## config.mk

```make
export PLATFORM = asap7
export DESIGN_NAME = serial_pattern_tx_flat
export DESIGN_NICKNAME = d
export VERILOG_FILES = /design/src/rtl/serial_pattern_tx_if.sv /design/src/rtl/serial_pattern_tx.sv /design/src/flat_wrapper.sv
export SDC_FILE = /design/constraint.sdc
export NUM_CORES = 1
export LEC_CHECK = 0
export BUFFER_PORTS_ARGS = -buffer_cell BUFx2_ASAP7_75t_R
export CAP_MARGIN = 40
export CORE_ASPECT_RATIO = 1.25
export CORE_MARGIN = 2
export CORE_UTILIZATION = 50
export CORNER = TC
export DETAILED_ROUTE_END_ITERATION = 8
export GPL_TIMING_DRIVEN = 1
export PLACE_DENSITY_LB_ADDON = 0.2
export SYNTH_ARGS = -nofsm -noshare
export SYNTH_HDL_FRONTEND = slang
export SYNTH_SLANG_ARGS = --single-unit
```

## constraint.sdc

```tcl
# times in ps, capacitances in fF
create_clock -name clk -period 410 [get_ports clk]
set_input_delay 82 -clock clk [delete_from_list [all_inputs] [get_ports clk]]
set_output_delay 82 -clock clk [all_outputs]
set_load 1 [all_outputs]
```

## src/rtl/serial_pattern_tx_if.sv

```systemverilog
// Load handshake and serial-side signals of serial_pattern_tx.
// With PATTERN_LOOP_EN defined the loop request input is added.
interface serial_pattern_tx_if #(
  parameter int WIDTH = 8,
  parameter int LENW  = 4
);
  logic             load_valid;
  logic             load_ready;
  logic [WIDTH-1:0] load_data;
  logic [LENW-1:0]  load_len;
  logic             tx_en;
  logic             x_out;
  logic             x_valid;
  logic             busy;
  logic             done;
`ifdef PATTERN_LOOP_EN
  logic             loop;
`endif

  modport master (
`ifdef PATTERN_LOOP_EN
    output loop,
`endif
    output load_valid, load_data, load_len, tx_en,
    input  load_ready, x_out, x_valid, busy, done
  );

  modport slave (
`ifdef PATTERN_LOOP_EN
    input  loop,
`endif
    input  load_valid, load_data, load_len, tx_en,
    output load_ready, x_out, x_valid, busy, done
  );
endinterface

```

## src/rtl/serial_pattern_tx.sv

```systemverilog
// Serial pattern transmitter: shifts a left-aligned pattern out MSB first with an
// idle gap between frames. PATTERN_LOOP_EN adds automatic frame repetition.
module serial_pattern_tx #(
  parameter int WIDTH = 8,
  parameter int LENW  = 4,
  parameter int GAP   = 0
) (
  input logic            clk,
  input logic            rst_n,
  serial_pattern_tx_if.slave bus
);
  typedef enum logic [1:0] {S_IDLE, S_SHIFT, S_GAP} state_t;

  localparam int              GW       = (GAP > 1) ? $clog2(GAP) : 1;
  localparam logic [GW-1:0]   GAP_LAST = GW'((GAP > 0) ? GAP - 1 : 0);
  localparam logic [LENW-1:0] WIDTH_L  = LENW'(WIDTH);

  state_t           state, state_d;
  logic [WIDTH-1:0] shreg, shreg_d;
  logic [LENW-1:0]  remaining, rem_d;
  logic [GW-1:0]    gap_cnt, gap_d;
  logic             done_q, done_d;
  logic [LENW-1:0]  len_eff;
  logic [WIDTH-1:0] aligned;
`ifdef PATTERN_LOOP_EN
  logic [WIDTH-1:0] save_shreg, save_shreg_d;
  logic [LENW-1:0]  save_len, save_len_d;
  logic             loop_q, loop_d;
`endif

  always_comb begin
    len_eff = (bus.load_len > WIDTH_L) ? WIDTH_L : bus.load_len;
    aligned = bus.load_data << (WIDTH_L - len_eff);
  end

  always_ff @(posedge clk or negedge rst_n) begin
    if (!rst_n) begin
      state     <= S_IDLE;
      shreg     <= '0;
      remaining <= '0;
      gap_cnt   <= '0;
      done_q    <= 1'b0;
`ifdef PATTERN_LOOP_EN
      save_shreg <= '0;
      save_len   <= '0;
      loop_q     <= 1'b0;
`endif
    end else begin
      state     <= state_d;
      shreg     <= shreg_d;
      remaining <= rem_d;
      gap_cnt   <= gap_d;
      done_q    <= done_d;
`ifdef PATTERN_LOOP_EN
      save_shreg <= save_shreg_d;
      save_len   <= save_len_d;
      loop_q     <= loop_d;
`endif
    end
  end

  always_comb begin
    state_d        = state;
    shreg_d        = shreg;
    rem_d          = remaining;
    gap_d          = gap_cnt;
    done_d         = 1'b0;
`ifdef PATTERN_LOOP_EN
    save_shreg_d   = save_shreg;
    save_len_d     = save_len;
    loop_d         = loop_q;
`endif
    bus.load_ready = (state == S_IDLE);
    bus.busy       = (state != S_IDLE);
    bus.x_out      = 1'b0;
    bus.x_valid    = 1'b0;
    bus.done       = done_q;

    case (state)
      S_IDLE: begin
        if (bus.load_valid) begin
          shreg_d = aligned;
          rem_d   = len_eff;
`ifdef PATTERN_LOOP_EN
          save_shreg_d = aligned;
          save_len_d   = len_eff;
`endif
          // A zero-length frame completes at once and never enters the gap.
          if (len_eff == '0) done_d = 1'b1;
          else               state_d = S_SHIFT;
        end
      end
      S_SHIFT: begin
        bus.x_out   = shreg[WIDTH-1];
        bus.x_valid = bus.tx_en;
        if (bus.tx_en) begin
          shreg_d = shreg << 1;
          rem_d   = remaining - LENW'(1);
          if (remaining == LENW'(1)) begin
            done_d = 1'b1;
`ifdef PATTERN_LOOP_EN
            loop_d = bus.loop;
`endif
            if (GAP > 0) begin
              state_d = S_GAP;
              gap_d   = GAP_LAST;
            end else begin
              state_d = S_IDLE;
`ifdef PATTERN_LOOP_EN
              // Without a gap the repeat starts on the very next cycle.
              if (bus.loop) begin
                state_d = S_SHIFT;
                shreg_d = save_shreg;
                rem_d   = save_len;
              end
`endif
            end
          end
        end
      end
      S_GAP: begin
        if (gap_cnt == '0) begin
          state_d = S_IDLE;
`ifdef PATTERN_LOOP_EN
          if (loop_q) begin
            state_d = S_SHIFT;
            shreg_d = save_shreg;
            rem_d   = save_len;
          end
`endif
        end else begin
          gap_d = gap_cnt - GW'(1);
        end
      end
      default: state_d = S_IDLE;
    endcase
  end
endmodule
```

## src/flat_wrapper.sv

```systemverilog
// flat-port wrapper written by rule: the top's interface ports become plain ports
module serial_pattern_tx_flat 
#(
  parameter int WIDTH = 8,
  parameter int LENW  = 4,
  parameter int GAP   = 0
)
  (clk, rst_n, bus_load_valid, bus_load_data, bus_load_len, bus_tx_en, bus_load_ready, bus_x_out, bus_x_valid, bus_busy, bus_done);
  serial_pattern_tx_if #(.WIDTH(WIDTH), .LENW(LENW)) bus_i ();
  input logic clk;
  input logic rst_n;
  input wire logic [$bits(bus_i.load_valid)-1:0] bus_load_valid;
  input wire logic [$bits(bus_i.load_data)-1:0] bus_load_data;
  input wire logic [$bits(bus_i.load_len)-1:0] bus_load_len;
  input wire logic [$bits(bus_i.tx_en)-1:0] bus_tx_en;
  output wire logic [$bits(bus_i.load_ready)-1:0] bus_load_ready;
  output wire logic [$bits(bus_i.x_out)-1:0] bus_x_out;
  output wire logic [$bits(bus_i.x_valid)-1:0] bus_x_valid;
  output wire logic [$bits(bus_i.busy)-1:0] bus_busy;
  output wire logic [$bits(bus_i.done)-1:0] bus_done;
  assign bus_i.load_valid = bus_load_valid;
  assign bus_i.load_data = bus_load_data;
  assign bus_i.load_len = bus_load_len;
  assign bus_i.tx_en = bus_tx_en;
  assign bus_load_ready = bus_i.load_ready;
  assign bus_x_out = bus_i.x_out;
  assign bus_x_valid = bus_i.x_valid;
  assign bus_busy = bus_i.busy;
  assign bus_done = bus_i.done;
  serial_pattern_tx #(.WIDTH(WIDTH), .LENW(LENW), .GAP(GAP)) u_core (.clk(clk), .rst_n(rst_n), .bus(bus_i));
endmodule
```

; After elaboration in Yosys (flattened, before gate mapping)
; Cells that the tools add are included.
[word_totals]
ff_bits = 16
latch_bits = 0
ramBits = 0
rom_bits = 0
inputBits = 16
out_inout_bits = 5
elab_cells = 45
mem_count = 0
[classes]
add_sub_neg = 3
n_mul = 0
n_div = 0
n_lt_le_gt_ge = 1
eq_ne = 8
n_shift = 1
n_mux = 21
bitwise = 0
n_reduce_logical = 6
[op_table]
columns = op, count
row1 = $mux W8, 2
row2 = $pmux W8 S2, 1
row3 = $mux W4, 3
row4 = $mux W2, 5
row5 = $ne A2 B2 Y1 const B, 4
row6 = $pmux W4 S2, 1
row7 = $shl A8 B4 Y8, 1
row8 = $mux W1, 7
row9 = $pmux W2 S3, 1
row10 = $reduce_and A5 Y1, 1
row11 = $eq A4 B1 Y1 const B, 1
row12 = $gt A4 B4 Y1 const B, 1
row13 = $logic_not A4 Y1, 1
row14 = $reduce_bool A2 Y1, 2
row15 = $sub A4 B1 Y4 const B, 1
row16 = $sub A4 B4 Y4 const A, 1
row17 = $reduce_and A3 Y1, 1
row18 = $eq A2 B1 Y1 const B, 1
row19 = $eq A2 B2 Y1 const B, 1
row20 = $logic_not A2 Y1, 1
row21 = $ne A2 B1 Y1 const B, 1
row22 = $pmux W1 S2, 1
row23 = $sub A1 B1 Y1 const B, 1

; Depth between registers and ports, before layout
; Gate-level depths: netlist of the first run.
[logic_depth]
ltp_word = 6
depth_mapped = 6
mapped_depth_nobuf = 5

; Worst setup path after synthesis of the first run
; No wires, ideal clock.
[synth_timing]
kind = input to register
startpoint = input bus_load_len[2]
endpoint = register u_core.shreg[4]
arrival_ps = 221.9
path_slack_ps = 160.3
stages = 6
n_path_buf = 1
path_cell_list = BUFx3 OR3x1 AND3x1 AO21x1 OA211x2 AOI221x1
[synth_between]
elab_chain_cells = 6
[synth_rtl]
columns = element, line
row1 = "start, declared", flat_wrapper.sv:14  ; input wire logic [$bits(bus_i.load_len)-1:0] bus_load_len;
row2 = $gt A4 B4 Y1, serial_pattern_tx.sv:32  ; len_eff = (bus.load_len > WIDTH_L) ? WIDTH_L : bus.load_len;
row3 = $mux W4 *, serial_pattern_tx.sv:32
row4 = $sub A4 B4 Y4 *, serial_pattern_tx.sv:33  ; aligned = bus.load_data << (WIDTH_L - len_eff);
row5 = $shl A8 B4 Y8 *, serial_pattern_tx.sv:33
row6 = $mux W8 *, serial_pattern_tx.sv:81  ; if (bus.load_valid) begin
row7 = $pmux W8 S2 *, serial_pattern_tx.sv:79  ; case (state)
row8 = "end signal, assigned", serial_pattern_tx.sv:50  ; shreg <= shreg_d;
row9 = "end, declared", serial_pattern_tx.sv:19  ; logic [WIDTH-1:0] shreg, shreg_d;
; Mark *: on every way between the ends. The rest lies on a longest branch, timed or not. The select of a mux whose other input is x is not followed.
; A chain may end at the register's enable or synchronous reset.

; Worst setup path after layout of the first run
[layout_timing]
startpoint = register u_core.state[0]
endpoint = output bus_x_valid
[layout_between]
elab_chain_cells = 2
[layout_rtl]
columns = element, line
row1 = "start, declared", serial_pattern_tx.sv:18  ; state_t state, state_d;
row2 = "start signal, assigned", serial_pattern_tx.sv:49  ; state <= state_d;
row3 = $eq A2 B1 Y1, serial_pattern_tx.sv:79
row4 = $mux W1, serial_pattern_tx.sv:79
row5 = "end, declared", flat_wrapper.sv:18  ; output wire logic [$bits(bus_i.x_valid)-1:0] bus_x_valid;
; Every way passes these cells.

==> results of run 1 <==
## layout make-up
cell class                 count  area (sq um)
tap                           46          1.34
multi-input combinational     98          10.1
sequential                    14          5.31
clock buffer                   3         0.219
fill                         193          12.2
tie                           14         0.612
timing repair buffer          20          1.46
inverter                      12         0.569
## cells by family after synthesis
group / after synthesis / synth area share
compound gates: 53 / 0.347
simple gates: 44 / 0.243
buf+inv: 19 / 0.0852
flops: 14 / 0.313
xor+xnor: 1 / 0.00947
other cells: 1 / 0.00258
## sequential cells by signal, indices dropped and copies added, names as in the netlist
signal,cells
u_core.remaining,4
u_core.state,1
u_core.bus.done,1
u_core.shreg,8
## synthesized netlist by cell type (all sizes together)
| cell type | instances | area, sq um |
|---|---|---|
| AOI22 | 1 | 0.146 |
| AO221 | 1 | 0.146 |
| AOI21 | 4 | 0.467 |
| OA21 | 13 | 1.33 |
| OR4 | 1 | 0.102 |
| NOR3 | 1 | 0.160 |
| INV | 12 | 0.569 |
| OA22 | 1 | 0.146 |
| AO31 | 1 | 0.233 |
| AND2 | 7 | 0.671 |
| NAND2 | 9 | 0.787 |
| XNOR2 | 1 | 0.160 |
| BUF | 7 | 0.875 |
| OR2 | 3 | 0.262 |
| AO21 | 16 | 1.40 |
| NOR2 | 6 | 0.583 |
| AND4 | 4 | 0.408 |
| OA211 | 4 | 0.467 |
| AND3 | 6 | 0.525 |
| AO32 | 6 | 0.700 |
| OR3 | 7 | 0.612 |
| TIEHI | 1 | 0.0437 |
| OAI21 | 4 | 0.467 |
| DFFASRHQN | 14 | 5.31 |
| AOI221 | 1 | 0.204 |
| AOI211 | 1 | 0.175 |
## layer usage
| layer | vias up | GRT usage | wire length, microns |
|---|---|---|---|
| M7 | - | 0 | 0 |
| M6 | 0 | 0 | 0 |
| M5 | 0 | 0.0176 | 9 |
| M4 | 5 | 0.0152 | 36 |
| M3 | 81 | 0.0922 | 177 |
| M2 | 718 | 0.0951 | 134 |
| M1 | 521 | - | - |
## how the worst min path moves through the flow
stage | from | end | slack, ps | depth (start not counted)
floorplan | u_core.shreg[6]$_DFFE_PN0P_ | u_core.shreg[6]$_DFFE_PN0P_ | 57 | 1
global placement | u_core.shreg[6]$_DFFE_PN0P_ | u_core.shreg[6]$_DFFE_PN0P_ | 59 | 1
detailed placement | u_core.shreg[6]$_DFFE_PN0P_ | u_core.shreg[6]$_DFFE_PN0P_ | 60 | 1
CTS | rst_n | u_core.shreg[0]$_DFFE_PN0P_ | 41 | 1
global route | rst_n | u_core.shreg[7]$_DFFE_PN0P_ | 41 | 1
finish | rst_n | u_core.shreg[6]$_DFFE_PN0P_ | 40 | 1
## power by group through the flow
stage	logic [mW]	registers, mW	clock network, mW
2_1_floorplan	0.112	0.0862	0
3_3_place_gp	0.122	0.0924	0
3_5_place_dp	0.122	0.0933	0
4_1_cts	0.123	0.0920	0.0199
5_1_grt	0.129	0.0934	0.0214
6_report	0.122	0.0918	0.0194
## per-stage QoR
step	total power, mW	instance area (sq um)	hold WS [ps]	setup slack, ps
2_1_floorplan	0.198	17.5	57.3	160
3_3_place_gp	0.214	19.4	59.4	114
3_5_place_dp	0.216	19.4	60.1	109
4_1_cts	0.234	19.7	40.6	77.5
5_1_grt	0.244	19.7	40.6	68.7
6_report	0.233	19.7	40.4	78.7
==> results.sh, run 1 <==
export IMPL_clkSinkCount=14
export IMPL_drive_gt1_frac=0.342
export IMPL_drt_wl_total_microns=357
export IMPL_numCtsBuffers=3
export IMPL_endpoint_kind="primary output"
export IMPL_die_w_microns=9.21
export IMPL_h_tree_depth=1
export IMPL_dieArea_sq_um=96.7
export IMPL_area_growth_pct=16.0
export IMPL_slowest_delay_ps=115
export IMPL_reg2reg_depth=4
export IMPL_worst_path_stages=3
export IMPL_drc=0
export IMPL_power_density_mw_per_mm2=11900
export IMPL_period_minus_slack_ps=331
export IMPL_rsz0062_at_grt="false"
export IMPL_path_clk_slew_ps=24
export IMPL_cpLargestDelayFamily="flip-flops"
export IMPL_final_net_count=179
export IMPL_final_util=0.617
export IMPL_status="completed"
export IMPL_pwr_share_comb=0.523
export IMPL_fin_cells=207
export IMPL_via_per_inst=6.40
export IMPL_critPathRequiredTime_ps=328
export IMPL_drt_iter0_drc=50
export IMPL_max_slew_margin_rel=0.580
export IMPL_maxCapViolCount=0
export IMPL_placedCellCount=204
export IMPL_crit_buf_inv=2
export IMPL_coreArea_sq_um=31.9
export IMPL_syn_area_sq_um=16.9
export IMPL_worstSetupEndpoint="bus_x_valid"
export IMPL_intPower_mw=0.141
export IMPL_finalHoldViolations=0
export IMPL_skew_ps=2.52
export IMPL_root_buffer="BUFx2"
export IMPL_cts_max_path_buffers=2
export IMPL_slew_viol_final=0
export IMPL_die_y_microns=10.5
export IMPL_portBuffers=20
export IMPL_p_sw_frac=0.396
export IMPL_r2r_end="u_core.shreg[2]$_DFFE_PN0P_"
export IMPL_worstPathCellList="INVx4 -> AND2x4 -> BUFx2"
export IMPL_setup_tns_ps=0
export IMPL_cts_setup_buffers=0
export IMPL_wl_per_cell_microns=1.72
export IMPL_worst_slew_pin_slew_ps=134
export IMPL_clock_latency_ps=41
export IMPL_grt_pass1_vias=1263
export IMPL_worstReg2RegStart="u_core.state[0]$_DFFE_PN0P_"
export IMPL_via_count=1325
export IMPL_synth_avg_cell_area_sq_um=0.128
export IMPL_startpoint="u_core.state[0]$_DFFE_PN0P_"
export IMPL_pwr_share_seq=0.393
export IMPL_track_usage=0.0455
export IMPL_final_common_cell="BUFx2"
export IMPL_cp_arrival_ps=249
export IMPL_cts_tree="built"
export IMPL_clock_fmax_mhz=3020
export IMPL_rows=23
export IMPL_critical_path_slowest_cell="DFFASRHQNx1"
export IMPL_hold_path_class="in2async"
export IMPL_grt_max_degree=15
export IMPL_hpwl_microns=299
export IMPL_grt_ovfl_total=0
export IMPL_fin_crit_sh=0.808
export IMPL_postRouteAntennaNets=0
export IMPL_startpoint_type="flip-flop"
export IMPL_yosysSeqAreaShare=0.313
export IMPL_gp_congestion=0.527
export IMPL_grt_pass1_wl_microns=592
export IMPL_cp_max_fo=14
export IMPL_ctsHoldBuffers=0
export IMPL_antenna_cells=0
export IMPL_crit_type="reg2out"
export IMPL_setup_violations_final=0
export IMPL_ir_drop_mv=5.99
export IMPL_synthCells=132
export IMPL_cts_resized=0
export IMPL_p_clk_frac=0.083
export IMPL_yosysUniqueCellTypes=32
export IMPL_drt_pass1_iterations=2
export IMPL_rrSetupSlack_ps=117
export IMPL_synth_warnings=1
export IMPL_cellLeakagePower_nw=12.7
export IMPL_ys_ff_latch=14
export IMPL_ios=21
export IMPL_start_util=0.532
export IMPL_layout_common_cells="23 x BUFx2, 16 x AO21x1, 14 x DFFASRHQNx1, 14 x TIEHIx1, 13 x OA21x2"
export IMPL_switchingPower_mw=0.0925
Note: power is estimated with default switching activity, not from simulation.
==> inputs of run 2 (changes only) <==
==> constraint.sdc (replaced) <==
# times in ps, capacitances in fF
create_clock -name clk -period 330 [get_ports clk]
set_input_delay 66 -clock clk [delete_from_list [all_inputs] [get_ports clk]]
set_output_delay 66 -clock clk [all_outputs]
set_load 1 [all_outputs]
==> run 2 against run 1 <==
  * Register-to-register slack lost 45 ps
  * Non-clock buffer count grew 1
  * Critical path depth is the same
  * Clock skew grew 0.13 ps
  * Global-route usage grew 0.10 points
  * Die area is the same
  * Clock power grew 27%
  * Total power grew 26%
  * Routed wire length grew 3.1%
  * First-iteration DRC count shrank 14%
  * Critical path type unchanged
  * Critical endpoint unchanged
==> results.sh, run 2 (synthesized netlist as in run 1, its figures left out) <==
export IMPL_status="completed"
export IMPL_final_common_cell="BUFx2"
export IMPL_clock_fmax_mhz=3600
export IMPL_wl_per_cell_microns=1.77
export IMPL_die_y_microns=10.5
export IMPL_ir_drop_mv=8.09
export IMPL_finalHoldViolations=0
export IMPL_gp_congestion=0.512
export IMPL_worst_path_stages=3
export IMPL_crit_buf_inv=2
export IMPL_drt_wl_total_microns=368
export IMPL_pwr_share_seq=0.370
export IMPL_antenna_cells=0
export IMPL_drc=0
export IMPL_die_w_microns=9.21
export IMPL_cts_resized=0
export IMPL_skew_ps=2.64
export IMPL_portBuffers=20
export IMPL_drt_iter0_drc=43
export IMPL_postRouteAntennaNets=0
export IMPL_p_clk_frac=0.084
export IMPL_clkSinkCount=14
export IMPL_ctsHoldBuffers=0
export IMPL_grt_max_degree=15
export IMPL_endpoint_kind="primary output"
export IMPL_pre_cts_slack_ps=47.5
export IMPL_cts_max_path_buffers=2
export IMPL_start_util=0.532
export IMPL_reg2reg_depth=4
export IMPL_slowest_delay_ps=87
export IMPL_cpLargestDelayFamily="flip-flops"
export IMPL_setup_tns_ps=0
export IMPL_via_count=1325
export IMPL_via_per_inst=6.37
export IMPL_power_mw=0.294
export IMPL_grt_ovfl_total=0
export IMPL_grt_pass1_wl_microns=595
export IMPL_critPathRequiredTime_ps=264
export IMPL_h_tree_depth=1
export IMPL_largest_register_ffs=8
export IMPL_fin_crit_sh=0.842
export IMPL_hpwl_microns=307
export IMPL_drt_pass1_iterations=2
export IMPL_fin_ws_ps=52.1
export IMPL_pwr_share_comb=0.546
export IMPL_cp_max_fo=9
export IMPL_cts_tree="built"
export IMPL_p_sw_frac=0.400
export IMPL_setup_violations_final=0
export IMPL_startpoint_type="flip-flop"
export IMPL_drive_gt1_frac=0.346
export IMPL_worstPathCellList="INVx4 -> AND2x4 -> BUFx2"
export IMPL_intPower_mw=0.176
export IMPL_fin_hold_ws_ps=23.6
export IMPL_cts_setup_buffers=0
export IMPL_largestRegisters="u_core.shreg x8, u_core.remaining x4"
export IMPL_design_area_sq_um=19.7
export IMPL_path_clk_slew_ps=24
export IMPL_root_buffer="BUFx2"
export IMPL_grt_pass1_vias=1277
export IMPL_hold_path_class="in2async"
export IMPL_maxCapViolCount=0
export IMPL_period_minus_slack_ps=278
export IMPL_cp_arrival_ps=212
export IMPL_cellLeakagePower_nw=12.8
export IMPL_switchingPower_mw=0.118
export IMPL_worst_slew_pin_slew_ps=78.6
export IMPL_area_growth_pct=16.5
export IMPL_dieArea_sq_um=96.7
export IMPL_coreArea_sq_um=31.9
export IMPL_layout_common_cells="23 x BUFx2, 16 x AO21x1, 14 x DFFASRHQNx1, 14 x TIEHIx1, 13 x OA21x2"
export IMPL_max_slew_margin_rel=0.754
export IMPL_track_usage=0.0465
export IMPL_critical_path_slowest_cell="DFFASRHQNx1"
export IMPL_power_density_mw_per_mm2=14900
export IMPL_dpl_instance_area_sq_um=19.5
export IMPL_regMostFlops="u_core.shreg"
export IMPL_slew_viol_final=0
export IMPL_clock_latency_ps=41
export IMPL_rsz0062_at_grt="false"
export IMPL_rows=23
export IMPL_ios=21
export IMPL_numCtsBuffers=3
export IMPL_final_net_count=180
export IMPL_crit_type="reg2out"
run 2: cell type report:
type	count	area (sq um)
inverter	12	0.569
sequential	14	5.31
tie	14	0.612
multi-input combinational	98	10.1
clock buffer	3	0.219
timing repair buffer	21	1.55
tap	46	1.34
fill	209	12.1
run 2: metal layers:
| layer | wire [microns] | global-route usage |
|---|---|---|
| M2 | 130 | 0.0962 |
| M5 | 12 | 0.0189 |
| M6 | 0 | 0 |
| M7 | 0 | 0 |
| M3 | 186 | 0.0928 |
| M4 | 39 | 0.0177 |
run 2: through the flow:
stage | cells | utilization
6_report | 208 | 0.620
5_1_grt | 208 | 0.620
4_1_cts | 208 | 0.620
3_5_place_dp | 205 | 0.613
3_3_place_gp | 205 | 0.613
2_1_floorplan | 145 | -
run 2: power by group through the flow:
stage               Combinational, mW  Clock [mW]  Sequential [mW]
detailed placement              0.160           0            0.111
finish                          0.161      0.0246            0.109
global route                    0.168      0.0263            0.111
CTS                             0.161      0.0246            0.109
global placement                0.159           0            0.110
floorplan                       0.139           0            0.107
run 2: path summary, 6_finish.rpt:
| path | startpoint | endpoint | slack (ps) |
|---|---|---|---|
| max | u_core.state[0]$_DFFE_PN0P_ | bus_x_valid | 52 |
| min | rst_n | u_core.shreg[3]$_DFFE_PN0P_ | 24 |
| max reg2reg | u_core.state[0]$_DFFE_PN0P_ | u_core.shreg[2]$_DFFE_PN0P_ | 72 |
| min reg2reg | u_core.shreg[6]$_DFFE_PN0P_ | u_core.shreg[6]$_DFFE_PN0P_ | 60 |
| max in group asynchronous | rst_n | u_core.remaining[0]$_DFFE_PN0P_ | 288 |
| min in group clk | bus_load_len[2] | u_core.bus.done$_DFF_PN0_ | 60 |
run 2: worst reg2reg max path, delay by kind of cell (launching register included):
family,cells,stage delay [ps]
flops,1,87
simple gates,1,46
compound gates,3,107
